$ cat config.mk
export PLATFORM = ihp-sg13g2
export DESIGN_NAME = sobol_point_sched
export DESIGN_NICKNAME = d
export VERILOG_FILES = /design/src/rtl/sobol_point_sched.sv
export SDC_FILE = /design/constraint.sdc
export NUM_CORES = 1
export LEC_CHECK = 0
export BUFFER_PORTS_ARGS = -buffer_cell sg13g2_buf_4
export CAP_MARGIN = 5
export CORE_MARGIN = 20
export CORE_UTILIZATION = 55
export DETAILED_ROUTE_END_ITERATION = 10
export PLACE_DENSITY_LB_ADDON = 0.08
export SYNTH_ARGS = -nofsm -noshare
export SYNTH_HDL_FRONTEND = slang
export SYNTH_SLANG_ARGS = --single-unit
$ cat constraint.sdc
create_clock -name clk -period 2.3 [get_ports clk]
set_clock_uncertainty 0.1 [all_clocks]
set_input_delay 0.23 -clock clk [delete_from_list [all_inputs] [get_ports clk]]
set_output_delay 0.23 -clock clk [all_outputs]
set_load 0.05 [all_outputs]
$ cat src/rtl/sobol_point_sched.sv
// sobol_point_sched
// Run controller for the Sobol generator lanes. A run produces num_pts points.
// While a run is active, every dimension lane is enabled together. Each lane
// shifts in W-bit words LSB first. Once every lane holds a finished word, the
// words are packed into one point and pushed into a small FIFO. The consumer
// drains that FIFO through a valid/ready handshake.
//
// Ports:
//   clk, rst          clock (rising edge), asynchronous active-low reset
//   start, num_pts    start a run of num_pts points (IDLE only, num_pts != 0)
//   abort             end the active run at once and flush the FIFO
//   gen_en            enable to all generator lanes
//   gen_bit, gen_vld  serial bit and bit-valid from each lane
//   pt_data           FIFO head; lane d occupies bits [d*W +: W]
//   pt_valid          FIFO non-empty
//   pt_ready          consumer accepts the head
//   busy              run active (RUN or DRAIN)
//   done              one-cycle pulse when a run ends or is aborted
//   ovf               sticky: a completed point was dropped on a full FIFO
//   err               sticky: lane framing error
//
// Handshake: the head moves to the consumer on every rising edge where
// pt_valid && pt_ready. pt_data is stable while pt_valid is high and no
// transfer has taken place.
module sobol_point_sched #(
  parameter int DIMS   = 2,
  parameter int W      = 6,
  parameter int NPTS_W = 6,
  parameter int DEPTH  = 4
) (
  input  logic                clk,
  input  logic                rst,
  input  logic                start,
  input  logic                abort,
  input  logic [NPTS_W-1:0]   num_pts,
  output logic                gen_en,
  input  logic [DIMS-1:0]     gen_bit,
  input  logic [DIMS-1:0]     gen_vld,
  output logic [DIMS*W-1:0]   pt_data,
  output logic                pt_valid,
  input  logic                pt_ready,
  output logic                busy,
  output logic                done,
  output logic                ovf,
  output logic                err
);

  localparam int BW = (W > 1) ? $clog2(W) : 1;
  localparam int AW = (DEPTH > 1) ? $clog2(DEPTH) : 1;
  localparam int CW = $clog2(DEPTH + 1);
  localparam logic [BW-1:0] LAST_BIT = BW'(W - 1);
  localparam logic [CW-1:0] FULL_CNT = CW'(DEPTH);

  typedef enum logic [1:0] {S_IDLE, S_RUN, S_DRAIN} state_t;

  state_t                       state_q, state_d;
  logic [NPTS_W-1:0]            num_q, num_d;
  logic [NPTS_W-1:0]            cnt_q, cnt_d;
  logic [DIMS-1:0][BW-1:0]      bitcnt_q, bitcnt_d;
  logic [DIMS-1:0][W-1:0]       shift_q, shift_d;
  logic [DIMS-1:0][W-1:0]       word_q, word_d;
  logic [DIMS-1:0]              wflag_q, wflag_d;
  logic [DEPTH-1:0][DIMS*W-1:0] mem_q, mem_d;
  logic [AW-1:0]                wr_q, wr_d, rd_q, rd_d;
  logic [CW-1:0]                count_q, count_d;
  logic [DIMS*W-1:0]            head_q, head_d;
  logic                         gen_en_q, gen_en_d;
  logic                         valid_q, valid_d;
  logic                         busy_q, busy_d;
  logic                         done_q, done_d;
  logic                         ovf_q, ovf_d;
  logic                         err_q, err_d;

  logic [DIMS-1:0]              lane_cmp;
  logic                         pop, push;
  logic [DIMS*W-1:0]            point_data;

  always_comb begin
    state_d    = state_q;
    num_d      = num_q;
    cnt_d      = cnt_q;
    bitcnt_d   = bitcnt_q;
    shift_d    = shift_q;
    word_d     = word_q;
    wflag_d    = wflag_q;
    mem_d      = mem_q;
    wr_d       = wr_q;
    rd_d       = rd_q;
    ovf_d      = ovf_q;
    err_d      = err_q;
    done_d     = 1'b0;
    lane_cmp   = '0;
    push       = 1'b0;
    point_data = '0;
    pop        = valid_q && pt_ready;

    unique case (state_q)
      S_IDLE: begin
        if (start && (num_pts != '0)) begin
          state_d  = S_RUN;
          num_d    = num_pts;
          cnt_d    = '0;
          bitcnt_d = '0;
          wflag_d  = '0;
          ovf_d    = 1'b0;
          err_d    = 1'b0;
        end
      end
      S_RUN: begin
        for (int d = 0; d < DIMS; d++) begin
          if (gen_vld[d]) begin
            shift_d[d][bitcnt_q[d]] = gen_bit[d];
            if (bitcnt_q[d] == LAST_BIT) begin
              // A finished word goes into its own holding register. The lane
              // can then start its next word before the other lanes finish.
              lane_cmp[d] = 1'b1;
              bitcnt_d[d] = '0;
              word_d[d]   = shift_d[d];
              if (wflag_q[d]) err_d = 1'b1;
              wflag_d[d]  = 1'b1;
            end else begin
              bitcnt_d[d] = bitcnt_q[d] + 1'b1;
            end
          end else if (bitcnt_q[d] != '0) begin
            // The burst ended partway through a word, so discard the partial word.
            err_d       = 1'b1;
            bitcnt_d[d] = '0;
          end
        end
        if (&(wflag_q | lane_cmp)) begin
          point_data = word_d;
          wflag_d    = '0;
          cnt_d      = cnt_q + 1'b1;
          if ((count_q != FULL_CNT) || pop) push = 1'b1;
          else                              ovf_d = 1'b1;
          if (cnt_d == num_q) state_d = S_DRAIN;
        end
      end
      S_DRAIN: ;
      default: state_d = S_IDLE;
    endcase

    if (push) begin
      mem_d[wr_q] = point_data;
      wr_d        = wr_q + 1'b1;
    end
    if (pop) rd_d = rd_q + 1'b1;
    count_d = count_q + {{(CW-1){1'b0}}, push} - {{(CW-1){1'b0}}, pop};

    if ((state_q == S_DRAIN) && (count_d == '0)) begin
      state_d = S_IDLE;
      done_d  = 1'b1;
    end

    // An abort wins over a point push and over start in the same cycle.
    if (abort && (state_q != S_IDLE)) begin
      state_d  = S_IDLE;
      done_d   = 1'b1;
      count_d  = '0;
      wr_d     = '0;
      rd_d     = '0;
      bitcnt_d = '0;
      wflag_d  = '0;
      ovf_d    = ovf_q;
      err_d    = err_q;
    end

    gen_en_d = (state_d == S_RUN);
    busy_d   = (state_d != S_IDLE);
    valid_d  = (count_d != '0);
    head_d   = mem_d[rd_d];
  end

  always_ff @(posedge clk or negedge rst) begin
    if (!rst) begin
      state_q  <= S_IDLE;
      num_q    <= '0;
      cnt_q    <= '0;
      bitcnt_q <= '0;
      shift_q  <= '0;
      word_q   <= '0;
      wflag_q  <= '0;
      mem_q    <= '0;
      wr_q     <= '0;
      rd_q     <= '0;
      count_q  <= '0;
      head_q   <= '0;
      gen_en_q <= 1'b0;
      valid_q  <= 1'b0;
      busy_q   <= 1'b0;
      done_q   <= 1'b0;
      ovf_q    <= 1'b0;
      err_q    <= 1'b0;
    end else begin
      state_q  <= state_d;
      num_q    <= num_d;
      cnt_q    <= cnt_d;
      bitcnt_q <= bitcnt_d;
      shift_q  <= shift_d;
      word_q   <= word_d;
      wflag_q  <= wflag_d;
      mem_q    <= mem_d;
      wr_q     <= wr_d;
      rd_q     <= rd_d;
      count_q  <= count_d;
      head_q   <= head_d;
      gen_en_q <= gen_en_d;
      valid_q  <= valid_d;
      busy_q   <= busy_d;
      done_q   <= done_d;
      ovf_q    <= ovf_d;
      err_q    <= err_d;
    end
  end

  assign gen_en   = gen_en_q;
  assign pt_data  = head_q;
  assign pt_valid = valid_q;
  assign busy     = busy_q;
  assign done     = done_q;
  assign ovf      = ovf_q;
  assign err      = err_q;

endmodule

==> impl_metrics.py, run 1 <==
metrics = {
    "synthesis": {
        "synth_area_mm2": 0.0117,
        "synth_top_area_share": 0.488,
        "synthDistinctLibCells": 33,
        "ys_warn_count": 1,
        "synth_largest_area_cell": "dfrbpq_1",
        "synth_ff_type": "dfrbpq_1",
        "synth_area_leaders": "dfrbpq_1 49%, nor4_2 7.8%, mux2_1 5.0%, a21oi_1 4.7%, nor3_1 4.0%",
        "synth_nets": 691,
        "ys_seq_elements": 116,
        "syn-mean-instance-area_um2": 17.2,
        "netlist_instances": 676,
        "ys_seq_area_frac": 0.488,
    },
    "pwr": {
        "ir_worst_vdd_mv": 7.45,
        "p_total_mw": 6.71,
        "p_sw_frac": 0.210,
        "power_switching_mw": 1.41,
        "p_leak_nw": 508,
        "comb_power_share": 0.123,
        "clkPwrFrac": 0.427,
        "p_int_mw": 5.30,
        "power.density_mw_per_mm2": 487,
        "seq_power_share": 0.449,
    },
    "grt": {
        "grt_pass1_wl_mm": 32.9,
        "grt_max_degree": 17,
        "grt_overflow": 0,
        "grtUsageTotal": 0.0823,
        "first_global_vias": 5280,
        "antenna_found_initial": 0,
    },
    "critical_path": {
        "crit_type": "register to register",
        "rr_worst_depth": 8,
        "r2r_end": "pt_data[10]",
        "worstPathRequired_ns": 2.43,
        "crit_path_start_kind": "register",
        "cp.arrival_ns": 2.12,
        "end_kind": "register",
        "rrSetupSlack_ns": 0.32,
        "cp_max_fo": 8,
        "timing.rr.start": "bitcnt_q[4]",
    },
    "timing": {
        "worst_pin_slew_ns": 0.477,
        "drv_slew": 0,
        "post-route-min-period_ns": 1.98,
        "setup_tns_ns": 0,
        "finalSetupViolCount": 0,
        "drv_fanout": 1,
        "rsz0062_at_grt": "no",
        "max_clock_freq_mhz": 504,
        "slew-limit-headroom": 0.810,
        "timing_hold_violations_final": 0,
        "finalCritPeriodShare": 0.863,
    },
    "worst_hold_path": {
        "holdCritStartpoint": "gen_vld[0]",
        "min_path_cells": 4,
        "hp-class": "input pin to register",
        "holdPathEnd": "bitcnt_q[2]",
    },
    "clock_tree": {
        "htree_levels": 5,
        "cts_tree": "done",
        "clk_pin_slew_worst_paths_ns": 0.02,
        "clk_latency_ns": 0.36,
        "cts_buffer_depth": 3,
        "cts_inserted_buffers": 49,
        "cts.sinks": 116,
        "root_buffer": "buf_8",
    },
    "floorplanning": {
        "die-area_mm2": 0.0344,
        "start_util": 0.575,
        "core.rowCount": 37,
        "fp.dieW_um": 186,
        "core_mm2": 0.0203,
        "nWellTaps": 0,
        "ioPinCount": 33,
        "fp.dieH_um": 186,
    },
    "status": {
        "status": "finished, violations left",
        "violations": "max-fanout violations",
    },
    "placed_design": {
        "hpwl_mm": 15.3,
        "place_inst": 725,
        "portBuffers": 32,
        "place_congestion": 0.499,
    },
    "routing": {
        "vias": 5129,
        "totalWireLength_mm": 20.4,
        "antenna_left": 0,
        "drtPass1Iterations": 4,
        "wl_per_cell_um": 25.6,
        "first_iter_violations": 258,
        "drc_errors": 0,
        "vias_per_cell": 6.44,
    },
    "cells_and_area": {
        "antennaDiodeCount": 0,
        "instances_no_fill": 796,
        "nets": 801,
        "area_growth_pct": 18.2,
        "final_layout_size_suffix_gt1_frac": 0.163,
    },
    "job": {
        "drv_cap": 0,
    },
}
-- worst max-delay path, stage by stage (launching register included) --
cell	delay [ns]
dfrbpq_1	0.21
nand2b_1	0.13
o21ai_1	0.28
nand4_1	0.19
buf_1	0.20
buf_1	0.22
nor4_1	0.26
nor3_1	0.11
nor4_2	0.13
-- synthesized netlist by cell type, drive strengths merged (13+ instances only) --
| cell | number |
|---|---|
| dfrbpq | 116 |
| a21oi | 61 |
| nand3 | 13 |
| a21o | 22 |
| nand2 | 53 |
| or2 | 40 |
| a22oi | 15 |
| o21ai | 19 |
| mux2 | 32 |
| nor3 | 53 |
| buf | 54 |
| nor4 | 54 |
| nor2 | 25 |
| nand4 | 18 |
| and2 | 20 |
| inv | 49 |
-- logic make-up (layout without fill, tap and decap cells) --
group | count (synthesis) | count (layout) | synth area share
AO/OA/AOI/OAI | 119 | 119 | 0.103
XOR/XNOR | 11 | 11 | 0.0137
buffers and inverters | 103 | 223 | 0.0736
flip-flops | 116 | 116 | 0.488
multiplexers | 32 | 32 | 0.0498
AND/OR/NAND/NOR | 295 | 295 | 0.273
-- power groups by stage --
stage	clock network [mW]	logic, mW	registers [mW]
2_1_floorplan	0	0.397	3.15
3_3_place_gp	0	0.805	3.03
3_5_place_dp	0	0.817	3.03
4_1_cts	2.89	0.834	3.02
5_1_grt	3.00	0.896	3.03
6_report	2.87	0.826	3.02
-- placed cells by master, fill, tap and decap left out, types with 3 or more instances in the layout --
cell           netlist  final
and3_1               3      3
nand2b_1             4      4
a22oi_1             15     15
nand3_1             13     13
buf_16               0     16
or2_1               40     40
a21oi_1             61     61
xor2_1               3      3
and2_1              20     20
dfrbpq_1           116    116
mux2_1              32     32
buf_4               12     32
a21o_1              22     22
inv_1               49     61
nor3_1              52     52
nor2b_1              7      7
o21ai_1             19     19
xnor2_1              8      8
nand2_1             52     52
nor2_1              23     23
nor4_2              42     42
nand4_1             18     18
buf_1               28     69
dlygate4sd3_1        0     10
nor4_1              12     12
buf_8                6     33
-- routing by layer --
layer	wire [um]	global-route usage	vias up
Metal1	-	-	2685
Metal2	11000	0.207	2372
Metal3	9050	0.131	72
Metal4	317	0	0
Metal5	0	0	-
-- how the worst max path moves through the flow --
stage / from / end / slack [ns] / cells past startpoint
after floorplan: pt_valid / pt_data[5] / 0.73 / 8
after global placement: gen_vld[1] / pt_data[4] / 0.37 / 9
after detailed placement: gen_vld[1] / pt_data[4] / 0.35 / 9
after CTS: bitcnt_q[4] / pt_data[10] / 0.32 / 8
after global routing: bitcnt_q[4] / pt_data[10] / 0.17 / 8
final: bitcnt_q[4] / pt_data[10] / 0.32 / 8
-- repair_timing --
action / in CTS / in global routing
setup buffers: 0 / 0
endpoints found under the hold margin: 20 / 0
hold buffers: 10 / 0
gates resized for setup: 0 / 0
-- flip-flops by register name (all words and copies together) (netlist names) --
register	flops
wflag_q	2
state_q	1
ovf	1
busy	1
gen_en	1
word_q	12
cnt_q	6
pt_valid	1
mem_q	48
done	1
count_q	3
wr_q	2
pt_data	12
shift_q	10
bitcnt_q	6
err	1
num_q	6
rd_q	2
-- per-stage QoR --
step | util | worst slack, ns | hold WS (ns) | instance area (um2)
after floorplan | - | 0.732 | 0.183 | 11700
after global placement | 0.594 | 0.370 | 0.182 | 12000
final | 0.680 | 0.316 | 0.0719 | 13800
after global routing | 0.680 | 0.174 | 0.0681 | 13800
after CTS | 0.680 | 0.325 | 0.0556 | 13800
after detailed placement | 0.594 | 0.350 | 0.188 | 12000
-- area by class of cell --
cell class,instances,area [um2]
Timing Repair Buffer,113,1150
Clock buffer,49,1500
Multi-Input combinational cell,457,5110
Sequential cell,116,5680
Inverter,49,267
Fill cell,942,6490
Clock inverter,12,65.3
(Power assumes the default switching activity.)
==> run 2: changes to the inputs <==
==> constraint.sdc (replaced) <==
create_clock -name clk -period 1.75 [get_ports clk]
set_clock_uncertainty 0.1 [all_clocks]
set_input_delay 0.175 -clock clk [delete_from_list [all_inputs] [get_ports clk]]
set_output_delay 0.175 -clock clk [all_outputs]
set_load 0.05 [all_outputs]
==> run 2 against run 1 <==
The run still ends with max-fanout violations unresolved. Cell count is 3.9% higher. Routed wire length is 5.6% higher. Global-route usage is 0.51 points higher. Count of clock-buffer cells in the layout stayed put. Sequential share of layout area is 1.3 points lower. Flip-flop and latch count stayed put. Combinational power is 34% higher. Power is 32% higher. Critical path type unchanged. Sequential power is 31% higher.
==> impl_metrics.py, run 2 (synthesis gave the netlist of run 1 again) <==
metrics = {
    "critical_path": {
        "crit_path_start_kind": "register",
        "end_kind": "register",
        "cp_max_fo": 8,
        "worstPathRequired_ns": 1.89,
        "cp.arrival_ns": 1.82,
        "crit_type": "register to register",
    },
    "cells_and_area": {
        "antennaDiodeCount": 0,
        "largest-register": "mem_q",
        "final_layout_size_suffix_gt1_frac": 0.201,
        "utilization": 0.702,
        "area_growth_pct": 22.2,
        "nets": 832,
        "largest_reg_flops": 48,
        "final_common_cell": "dfrbpq_1",
        "final_cell_mix": "115 x dfrbpq_1, 79 x buf_1, 61 x inv_1, 61 x a21oi_1, 51 x nand2_1",
    },
    "placed_design": {
        "place_congestion": 0.501,
        "hpwl_mm": 15.7,
        "portBuffers": 32,
    },
    "grt": {
        "grt_overflow": 0,
        "first_global_vias": 5535,
        "grt_max_degree": 17,
        "antenna_found_initial": 0,
        "grt_pass1_wl_mm": 34.8,
        "grtUsageTotal": 0.0874,
    },
    "routing": {
        "antenna_left": 0,
        "vias_per_cell": 6.48,
        "drc_errors": 0,
        "totalWireLength_mm": 21.5,
        "vias": 5358,
        "drtPass1Iterations": 4,
        "wl_per_cell_um": 26.0,
        "first_iter_violations": 290,
    },
    "floorplanning": {
        "nWellTaps": 0,
        "core.rowCount": 37,
        "fp.dieW_um": 186,
        "fp.dieH_um": 186,
        "die-area_mm2": 0.0344,
        "ioPinCount": 33,
        "core_mm2": 0.0203,
        "start_util": 0.575,
    },
    "clock_tree": {
        "clk_pin_slew_worst_paths_ns": 0.02,
        "clk_latency_ns": 0.37,
        "cts_buffer_depth": 3,
        "cts_inserted_buffers": 49,
        "htree_levels": 5,
        "root_buffer": "buf_8",
        "cts_tree": "done",
        "cts.sinks": 116,
    },
    "pwr": {
        "seq_power_share": 0.447,
        "power.density_mw_per_mm2": 622,
        "power_switching_mw": 1.88,
        "comb_power_share": 0.125,
        "clkPwrFrac": 0.428,
        "p_sw_frac": 0.212,
        "p_int_mw": 6.98,
        "p_leak_nw": 487,
        "ir_worst_vdd_mv": 10.1,
    },
    "timing": {
        "worst_pin_slew_ns": 0.412,
        "drv_slew": 0,
        "finalCritPeriodShare": 0.960,
        "finalSetupViolCount": 0,
        "drv_fanout": 1,
        "timing_hold_violations_final": 0,
        "hold-worst-slack_ns": 0.0677,
        "post-route-min-period_ns": 1.68,
        "max_clock_freq_mhz": 595,
        "slew-limit-headroom": 0.836,
    },
    "status": {
        "violations": "max-fanout violations",
        "status": "finished, violations left",
    },
    "worst_hold_path": {
        "hp-class": "input pin to register",
    },
    "job": {
        "drv_cap": 0,
    },
}
run 2: changes by cell type in the layout (fill, tap and decap cells not counted), sizes merged:
cell,delta
buf,+31
run 2: per-stage QoR:
stage	setup TNS, ns	instance area, um2	total power [mW]	instances	setup slack [ns]
after floorplan	0	11700	4.66	676	0.182
after global placement	0	12300	5.05	745	0.0641
after detailed placement	-0.172	12300	5.07	745	-0.0351
after CTS	0	14000	8.89	818	0.00669
after global routing	-0.0170	14200	9.16	827	-0.00948
final	0	14200	8.86	827	0.0705
run 2: per-layer routing:
metal   wire, um  vias up  GRT usage  part of all wire
Metal1         -     2757          -                 -
Metal2     11600     2498      0.219              0.54
Metal3      9430      101      0.138              0.44
Metal4       501        2    0.00132             0.023
Metal5        14        -          0           0.00065
run 2: cell type report:
class | instances | area [um2]
fillers | 906 | 6030
flip-flops and latches | 116 | 5680
multi-input cells | 457 | 5230
clock buffers | 49 | 1500
repair buffers | 144 | 1490
inverters | 49 | 267
clock inverters | 12 | 65.3
run 2: path summary, 6_finish.rpt:
path	from	endpoint	slack, ns	depth (start not counted)
setup / recovery	bitcnt_q[4]	pt_data[7]	0.07	10
hold / removal	pt_ready	rd_q[0]	0.07	4
min in group asynchronous	rst	mem_q[23]	0.11	2
setup reg to reg	bitcnt_q[4]	pt_data[7]	0.07	10
max in group asynchronous	rst	pt_data[0]	1.10	3
hold reg to reg	err	err	0.20	2
run 2: repair_timing:
item                                    in CTS  in global routing
setup buffers                                2                  9
endpoints found under the setup margin      10                 27
hold endpoints to repair                    24                  0
hold buffers                                10                  0
resized for setup                            0                 26
pin swaps                                    1                  9
run 2: power by group through the flow:
stage / registers (mW) / clock network (mW) / logic (mW)
3_3_place_gp: 3.98 / 0 / 1.08
4_1_cts: 3.96 / 3.82 / 1.11
6_report: 3.96 / 3.79 / 1.11
5_1_grt: 3.98 / 3.97 / 1.21
2_1_floorplan: 4.14 / 0 / 0.522
3_5_place_dp: 3.99 / 0 / 1.09
run 2: worst max-delay path, stage by stage, from the launching register on:
cell	delay, ns
dfrbpq_2	0.20
nand2b_2	0.12
o21ai_1	0.18
buf_1	0.13
and4_2	0.22
buf_8	0.10
buf_4	0.11
buf_1	0.11
a21oi_1	0.13
nor3_2	0.10
nor4_2	0.07
